## config.mk

```make
export PLATFORM = asap7
export DESIGN_NAME = fp_mul_seq_flat
export DESIGN_NICKNAME = d
export VERILOG_FILES = /design/src/rtl/fp_mul_seq_if.sv /design/src/rtl/fp_mul_seq.sv /design/src/flat_wrapper.sv
export SDC_FILE = /design/constraint.sdc
export NUM_CORES = 1
export LEC_CHECK = 0
export ABC_CLOCK_PERIOD_IN_PS = 490
export BUFFER_PORTS_ARGS = -buffer_cell BUFx3_ASAP7_75t_R
export CAP_MARGIN = 30
export CORE_AREA = 1 1 28.9 29.1
export CORNER = BC
export CTS_BUF_LIST = BUFx8_ASAP7_75t_R
export DETAILED_ROUTE_END_ITERATION = 16
export DIE_AREA = 0 0 29.9 30.1
export SYNTH_ARGS = -nofsm -noshare
export SYNTH_HDL_FRONTEND = slang
export SYNTH_SLANG_ARGS = --single-unit
```

## constraint.sdc

```tcl
# times in ps, capacitances in fF
create_clock -name clk -period 490 [get_ports clk]
set_clock_uncertainty 10 [all_clocks]
set_input_delay 24.5 -clock clk [delete_from_list [all_inputs] [get_ports clk]]
set_output_delay 24.5 -clock clk [all_outputs]
set_load 0.5 [all_outputs]
```

## src/rtl/fp_mul_seq_if.sv

```systemverilog
// Operand/result handshake bundle for the sequential single-precision multiplier.
// The master drives operands and consumes results; the slave is the multiplier.
interface fp_mul_seq_if;
   logic        in_valid;
   logic        in_ready;
   logic [31:0] a;
   logic [31:0] b;
   logic        out_valid;
   logic        out_ready;
   logic [31:0] result;

   modport master (
      output in_valid, a, b, out_ready,
      input  in_ready, out_valid, result
   );

   modport slave (
      input  in_valid, a, b, out_ready,
      output in_ready, out_valid, result
   );
endinterface

```

## src/rtl/fp_mul_seq.sv

```systemverilog
// Sequential IEEE-754 single multiplier: 24-cycle shift-add, one normalise cycle, flush-to-zero.
// Optional round-to-nearest-even when FP_MUL_ROUND_EN is defined; truncation otherwise.
module fp_mul_seq (
   input  logic        clk,
   input  logic        rst,
   fp_mul_seq_if.slave bus
);
   typedef enum logic [1:0] {IDLE, MUL, NORM, DONE} state_t;

   state_t             state_q, state_d;
   logic        [47:0] acc_q, acc_d;
   logic        [4:0]  cnt_q, cnt_d;
   logic        [23:0] mcand_q, mcand_d;
   logic        [23:0] mplier_q, mplier_d;
   logic signed [9:0]  exp_q, exp_d;
   logic               sign_q, sign_d;
   logic               nan_q, nan_d;
   logic               inf_q, inf_d;
   logic               zero_q, zero_d;
   logic        [31:0] result_q, result_d;

   logic [7:0] ea, eb;
   logic       a_nan, b_nan, a_inf, b_inf;

   logic                hi;
   logic        [22:0]  mant_t, mant_f;
   logic                grd, stk;
   logic signed [10:0]  exp_n, exp_f;
`ifdef FP_MUL_ROUND_EN
   logic                rnd_carry;
`else
   logic                unused_rnd;
`endif

   function automatic logic [23:0] round_rne(input logic [22:0] mant, input logic guard,
                                             input logic sticky);
      logic up;
      up = guard & (sticky | mant[0]);
      return {1'b0, mant} + {23'd0, up};
   endfunction

   function automatic logic [31:0] pack_sat(input logic sign, input logic signed [10:0] e,
                                            input logic [22:0] mant);
      if (e >= 11'sd255)    return {sign, 8'hFF, 23'd0};
      else if (e <= 11'sd0) return {sign, 31'd0};
      else                  return {sign, e[7:0], mant};
   endfunction

   assign ea    = bus.a[30:23];
   assign eb    = bus.b[30:23];
   assign a_nan = (ea == 8'hFF) && (bus.a[22:0] != 23'd0);
   assign b_nan = (eb == 8'hFF) && (bus.b[22:0] != 23'd0);
   assign a_inf = (ea == 8'hFF) && (bus.a[22:0] == 23'd0);
   assign b_inf = (eb == 8'hFF) && (bus.b[22:0] == 23'd0);

   // Normalise: product of two 1.x significands lies in [1,4), so only bit 47 decides the shift.
   always_comb begin
      hi     = acc_q[47];
      mant_t = hi ? acc_q[46:24] : acc_q[45:23];
      grd    = hi ? acc_q[23] : acc_q[22];
      stk    = hi ? (|acc_q[22:0]) : (|acc_q[21:0]);
      exp_n  = $signed({exp_q[9], exp_q}) + (hi ? 11'sd1 : 11'sd0);
`ifdef FP_MUL_ROUND_EN
      {rnd_carry, mant_f} = round_rne(mant_t, grd, stk);
      exp_f = exp_n + (rnd_carry ? 11'sd1 : 11'sd0);
`else
      mant_f     = mant_t;
      exp_f      = exp_n;
      unused_rnd = grd ^ stk;
`endif
   end

   always_comb begin
      state_d  = state_q;
      acc_d    = acc_q;
      cnt_d    = cnt_q;
      mcand_d  = mcand_q;
      mplier_d = mplier_q;
      exp_d    = exp_q;
      sign_d   = sign_q;
      nan_d    = nan_q;
      inf_d    = inf_q;
      zero_d   = zero_q;
      result_d = result_q;
      case (state_q)
         IDLE: begin
            if (bus.in_valid) begin
               sign_d   = bus.a[31] ^ bus.b[31];
               exp_d    = $signed({2'b00, ea}) + $signed({2'b00, eb}) - 10'sd127;
               mcand_d  = {1'b1, bus.a[22:0]};
               mplier_d = {1'b1, bus.b[22:0]};
               nan_d    = a_nan | b_nan;
               inf_d    = a_inf | b_inf;
               zero_d   = (ea == 8'd0) | (eb == 8'd0);
               acc_d    = 48'd0;
               cnt_d    = 5'd0;
               state_d  = MUL;
            end
         end
         MUL: begin
            if (mplier_q[cnt_q]) acc_d = acc_q + ({24'd0, mcand_q} << cnt_q);
            cnt_d = cnt_q + 5'd1;
            if (cnt_q == 5'd23) state_d = NORM;
         end
         NORM: begin
            // Specials ride the same timeline so latency never depends on operand class.
            if (nan_q || (inf_q && zero_q)) result_d = 32'h7FC0_0000;
            else if (inf_q)                 result_d = {sign_q, 8'hFF, 23'd0};
            else if (zero_q)                result_d = {sign_q, 31'd0};
            else                            result_d = pack_sat(sign_q, exp_f, mant_f);
            state_d = DONE;
         end
         DONE: begin
            if (bus.out_ready) state_d = IDLE;
         end
         default: state_d = IDLE;
      endcase
   end

   always_ff @(posedge clk) begin
      if (rst) begin
         state_q  <= IDLE;
         acc_q    <= 48'd0;
         cnt_q    <= 5'd0;
         mcand_q  <= 24'd0;
         mplier_q <= 24'd0;
         exp_q    <= 10'sd0;
         sign_q   <= 1'b0;
         nan_q    <= 1'b0;
         inf_q    <= 1'b0;
         zero_q   <= 1'b0;
         result_q <= 32'd0;
      end else begin
         state_q  <= state_d;
         acc_q    <= acc_d;
         cnt_q    <= cnt_d;
         mcand_q  <= mcand_d;
         mplier_q <= mplier_d;
         exp_q    <= exp_d;
         sign_q   <= sign_d;
         nan_q    <= nan_d;
         inf_q    <= inf_d;
         zero_q   <= zero_d;
         result_q <= result_d;
      end
   end

   assign bus.in_ready  = (state_q == IDLE);
   assign bus.out_valid = (state_q == DONE);
   assign bus.result    = result_q;
endmodule

```

## src/flat_wrapper.sv

```systemverilog
// flat-port wrapper written by rule: the top's interface ports become plain ports
module fp_mul_seq_flat 
  (clk, rst, bus_in_valid, bus_a, bus_b, bus_out_ready, bus_in_ready, bus_out_valid, bus_result);
  fp_mul_seq_if bus_i ();
  input  logic clk;
  input  logic rst;
  input wire logic [$bits(bus_i.in_valid)-1:0] bus_in_valid;
  input wire logic [$bits(bus_i.a)-1:0] bus_a;
  input wire logic [$bits(bus_i.b)-1:0] bus_b;
  input wire logic [$bits(bus_i.out_ready)-1:0] bus_out_ready;
  output wire logic [$bits(bus_i.in_ready)-1:0] bus_in_ready;
  output wire logic [$bits(bus_i.out_valid)-1:0] bus_out_valid;
  output wire logic [$bits(bus_i.result)-1:0] bus_result;
  assign bus_i.in_valid = bus_in_valid;
  assign bus_i.a = bus_a;
  assign bus_i.b = bus_b;
  assign bus_i.out_ready = bus_out_ready;
  assign bus_in_ready = bus_i.in_ready;
  assign bus_out_valid = bus_i.out_valid;
  assign bus_result = bus_i.result;
  fp_mul_seq u_core (.clk(clk), .rst(rst), .bus(bus_i));
endmodule
```

# After elaboration in Yosys (flattened, before gate mapping)

Cells that the tools add are included.

Word-level logic and storage cells: 70
Bits in latches: 0
Output and inout port bits: 34
Memories kept: 0
Memory bits (writable): 0
Bits in read-only memories: 0
Register bits after elaboration: 149
Bits of input ports: 68

Add/subtract/negate cells: 5
Reduce and logical (&&, ||, !) cells: 18
Divide/modulo/power cells: 0
Shift-type cells: 1
Muxes and demuxes: 18
Equality and inequality tests: 10
Multiply operators: 0
Bitwise gates (word level): 4
Magnitude comparators: 3

Operators with widths:

| cell                                                                                 | number |
|---|---|
| 31-bit 2-to-1 mux                                                                    | 4 |
| 48-bit 2-to-1 mux                                                                    | 2 |
| 48-bit case mux with 2 select lines                                                  | 1 |
| 48-bit adder                                                                         | 1 |
| 24-bit by 5-bit << shifter with 48-bit output                                        | 1 |
| 23-bit logical NOT                                                                   | 2 |
| 23-bit nonzero test                                                                  | 2 |
| 32-bit 2-to-1 mux                                                                    | 1 |
| 23-bit 2-to-1 mux                                                                    | 1 |
| 8-bit equality test, second input constant                                           | 2 |
| 8-bit logical NOT                                                                    | 2 |
| 10-bit by 2-bit adder with 11-bit output                                             | 1 |
| 11-bit by 9-bit greater-or-equal comparator with 1-bit output, second input constant | 1 |
| 11-bit by 1-bit <= comparator with 1-bit output, second input constant               | 1 |
| 5-bit case mux with 2 select lines                                                   | 1 |
| 10-bit by 8-bit subtractor with 10-bit output, second input constant                 | 1 |
| 8-bit by 8-bit adder with 9-bit output                                               | 1 |
| 2-bit case mux with 4 select lines                                                   | 1 |
| 5-bit by 6-bit < comparator with 1-bit output, second input constant                 | 1 |
| 2-bit 2-to-1 mux                                                                     | 3 |
| 3-bit AND reduction                                                                  | 2 |
| 5-bit by 1-bit adder with 5-bit output, second input constant                        | 1 |
| 1-bit binary-select mux with 5-bit select                                            | 1 |
| 5-bit equality test, second input constant                                           | 1 |
| 13 further kinds                                                                     | 24 |

# Logic depth before layout (Yosys ltp)

Word-level depth: 8
Mapped depth: 19
Mapped depth without buffers: 16

# Worst setup path before layout

OpenSTA, ideal clock, no wires.

Kind: flip-flop to flip-flop
Start point: reg u_core.cnt_q[1]
End point: reg u_core.acc_q[46]
Setup slack: 18.8 ps
Clock period less this slack: 471.2 ps
Stages on the path, launching flop included: 20
Required time: 468.9 ps
Arrival: 450.1 ps
Library setup time: 11.1 ps
Buffers on the path: 3
Path through: DFFHQNx1 -> BUFx6f -> BUFx2 -> BUFx2 -> AND3x1 -> OA211x2 -> AND2x2 -> FAx1 -> INVx1 -> OA21x2 -> MAJx2 -> AO32x1 -> AO22x1 -> AO21x1 -> AO21x1 -> OA211x2 -> AO21x1 -> AO221x1 -> AND5x1 -> OR5x1

Word-level cells in the longest chain between the ends: 4
Elaborated cells between the ends (all ways): 8
Classes of those cells: 1 x add/sub; 1 x eq/ne; 1 x shift; 4 x mux; 1 x reduce/logical

RTL lines:

| what                                                                                                              | line              | source |
|---|---|---|
| from (decl)                                                                                                       | fp_mul_seq.sv:12  | `logic [4:0] cnt_q, cnt_d;` |
| from (signal assigned)                                                                                            | fp_mul_seq.sv:136 | `cnt_q <= cnt_d;` |
| 24-bit by 5-bit << shifter with 48-bit output / 1-bit binary-select mux with 5-bit select (equally long branches) | fp_mul_seq.sv:101 | `if (mplier_q[cnt_q]) acc_d = acc_q + ({24'd0, mcand_q} << cnt_q);` |
| 48-bit adder / 1-bit 2-to-1 mux (equally long branches)                                                           | fp_mul_seq.sv:101 |  |
| 48-bit 2-to-1 mux / 2-bit by 1-bit != test with 1-bit output (equally long branches)                              | -                 |  |
| 48-bit case mux with 2 select lines / 3-bit AND reduction (equally long branches)                                 | -                 |  |
| to (signal assigned)                                                                                              | fp_mul_seq.sv:123 | `acc_q <= 48'd0;` |
| to (signal assigned)                                                                                              | fp_mul_seq.sv:135 | `acc_q <= acc_d;` |
| to (decl)                                                                                                         | fp_mul_seq.sv:11  | `logic [47:0] acc_q, acc_d;` |

Parallel ways exist; a longest one is shown, timed or not. The select of a mux whose other input is x is not followed.
A chain may end at the register's enable or synchronous reset.

# Worst setup path after layout

Start point: reg u_core.cnt_q[0]
End point: reg u_core.acc_q[37]

Same word-level chain as after synthesis.

==> impl_metrics.yaml <==
yosys:
  avgSynthCellArea_sq_um: 0.115
  netlist_area_sq_um: 231
  synth_top_area_share_pct: 18.7
  synth-main-ff-cell: "DFFHQNx1"
  synthTopCellsByArea: "DFFHQNx1 19%, OA211x2 8.4%, AO21x1 5.8%"
  ys_async_sr_fraction_pct: 0
  synth-seq-cells: 148
  yosysWarnings: 1
  syn_inst: 2005
  seq_area_frac_synth_pct: 18.7
  ys_types: 46
  yosysTopAreaCell: "DFFHQNx1"
  syn_nets: 2080
  synthMostInstantiatedCell: "INVx1"
  synth.top_cells.by_count: "174 x INVx1, 166 x OA211x2, 154 x AO21x1"
setup_path:
  crit_fanout: 23
  required_ps: 522
  slowest_stage: "DFFHQNx2"
  timing.rr.start: "u_core.cnt_q[0]"
  crit_buf_inv: 2
  worst_ep_arrival_time_ps: 515
  critPathMaxStageDelay_ps: 66
  path_cells: "INVx3, BUFx6f, NAND2x1, OA22x2, AO33x2, OR5x1, OR3x2, OR5x1, OR5x1, AO21x1, NAND2x1, XNOR2x2, OAI22x1, AND2x2"
  cp_top_family: "simple AND/OR/NAND/NOR gates"
  cp-startpoint: "u_core.cnt_q[0]"
  setup.worst_path.end_class: "register"
  critPathKind: "reg -> reg"
  startpoint_type: "register"
  crit_top_cell: "OR5x1"
detailed_routing:
  vias: 20900
  m2Wirelength_mm: 2.68
  wirelength_mm: 7.13
  first_iter_violations: 634
  ant_nets: 0
  wl_per_cell_um: 2.92
  wl_m4_um: 765
  highest_layer: "M6"
  drt_first_pass_iters: 5
  drc: 0
  vias_per_cell: 8.56
  route.m3.wl_mm: 3.44
cts:
  clock_sinks: 148
  cts_resized: 0
  clock_latency_ps: 58
  clock-root-buffer: "BUFx8"
  cts_buffers: 17
  cts_max_level: 4
  postCtsSetupBuffers: 0
  clk_pin_slew_ps: 14
  clockBufferDepth: 2
  cts_tree: "done"
sta:
  finalSetupViolations: 0
  final.setup.worst_slack_ps: 7.70
  tightestPinTransition_ps: 165
  timing.final.crit_share_pct: 98.4
  slew_headroom_pct: 48.3
  tns_ps: 0
  grt_setup_unrepaired: "no"
  timing_hold_violations_final: 0
  period_needed_ps: 482
  fmax_ghz: 2.07
  drv_slew: 0
floorplanning:
  pin_count: 102
  chipHeight_um: 30.1
  die_x_um: 29.9
  die_area_sq_um: 900
  core_sq_um: 775
  rows: 103
  start_util_pct: 29.8
layout:
  num-fill-cells: 3560
  layout.nets: 2244
  diodes: 0
  instances_no_fill: 2440
  drive_gt1_share_pct: 42.2
  area_growth_pct: 11.2
place:
  gp_congestion: 0.679
  dpl.hpwl_mm: 5.55
  portBuffers: 101
  pre_cts_ws_ps: 22.4
  place_inst: 2259
power:
  powerDensity_nw_per_um2: 5450
  p_leak_nw: 181
  peakVddDrop_uv: 2450
global_routing:
  grt_pass1_vias: 18000
  grt-ovfl-total: 0
  grt_max_degree: 76
  track_usage_pct: 9.21
  grt_first_pass_wirelength_mm: 10.3
hold_path:
  hp-class: "in -> reg"
  hold_start: "bus_out_ready"
run_status:
  outcome: "finished, final reports clean"
run:
  cap_violations: 0
==> cell usage in the layout, fill, tap and decap left out, types with 41 or more instances in the layout <==
cell | synthesis | final
OA211x2 | 166 | 166
NAND2x1 | 133 | 132
BUFx2 | 132 | 148
OR3x1 | 117 | 117
INVx1 | 174 | 175
XNOR2x2 | 43 | 43
NOR2x1 | 78 | 78
AO21x1 | 154 | 154
AND2x2 | 114 | 114
DFFHQNx1 | 148 | 144
OA21x2 | 83 | 83
AND3x1 | 102 | 102
BUFx3 | 8 | 126
OAI21x1 | 43 | 43
OR2x2 | 69 | 69
NOR3x1 | 41 | 41
==> sequential cells by signal, summed over array words and instances (netlist names), 2 cells and up <==
signal,cells
u_core.bus.result,32
u_core.mcand_q,23
u_core.exp_q,10
u_core.acc_q,48
u_core.cnt_q,5
u_core.mplier_q,24
u_core.state_q,2
==> metal layers <==
metal | vias to the layer above | track usage (%)
M5 | 14 | 2.37
M4 | 196 | 2.36
M6 | 0 | 0.164
M7 | - | 0
M1 | 7712 | -
M3 | 1490 | 18.7
M2 | 11500 | 21.2
==> kinds of logic (layout without fill, tap and decap cells) <==
| kind of cell | count (synthesis) | in the layout | share of synthesized area [%] |
|---|---|---|---|
| DFF | 148 | 148 | 18.7 |
| and+or+nand+nor | 773 | 773 | 31.8 |
| AOI/OAI and AO/OA | 663 | 663 | 34.6 |
| buffers and inverters | 319 | 496 | 8.03 |
| adders and majority gates | 35 | 35 | 2.21 |
| xor gates and xnor gates | 67 | 67 | 4.65 |
==> worst register-to-register path, stage by stage, from the launching register on <==
cell,delay [ps]
DFFHQNx2,66
INVx3,39
BUFx6f,35
NAND2x1,15
OA22x2,28
AO33x2,35
OR5x1,39
OR3x2,33
OR5x1,36
OR5x1,35
AO21x1,21
NAND2x1,19
XNOR2x2,29
OAI22x1,10
AND2x2,19
==> metrics by stage <==
stage	util [%]	instance area (sq um)	hold WS, ps	total power [mW]
after floorplan	-	231	25.6	0.917
after global placement	31.1	241	35.6	0.986
after detailed placement	31.1	241	35.9	0.989
after CTS	32.8	254	0.301	1.39
after global routing	33.2	257	3.72	1.44
final	33.2	257	5.72	1.40
==> path summary, 6_finish.rpt <==
path / to / slack, ps / depth (start not counted)
worst max register to register: u_core.acc_q[37] / 8 / 14
worst min register to register: u_core.acc_q[4] / 36 / 2
worst max-delay path: u_core.acc_q[37] / 8 / 14
worst min-delay path: u_core.state_q[1] / 6 / 5
==> layout make-up <==
type / instances / area [sq um] / area share [%]
inverters: 175 / 7.70 / 2.99
repair buffers: 289 / 24.3 / 9.45
clock inverters: 14 / 1.71 / 0.663
clock buffers: 18 / 3.15 / 1.22
flip-flops and latches: 148 / 43.2 / 16.8
well taps: 258 / 7.52 / 2.93
multi-input cells: 1538 / 170 / 65.9
==> power by group <==
group | total, mW | switching [mW] | internal, mW
clock | 0.394 | 0.208 | 0.186
sequential | 0.511 | 0.0252 | 0.486
combinational | 0.498 | 0.264 | 0.234
==> repair_timing <==
action | 4_1_cts | 5_1_grt
hold endpoints to repair | 51 | 34
endpoints found under the setup margin | 0 | 0
hold buffers | 114 | 34
Power figures use the tool's default switching activity.
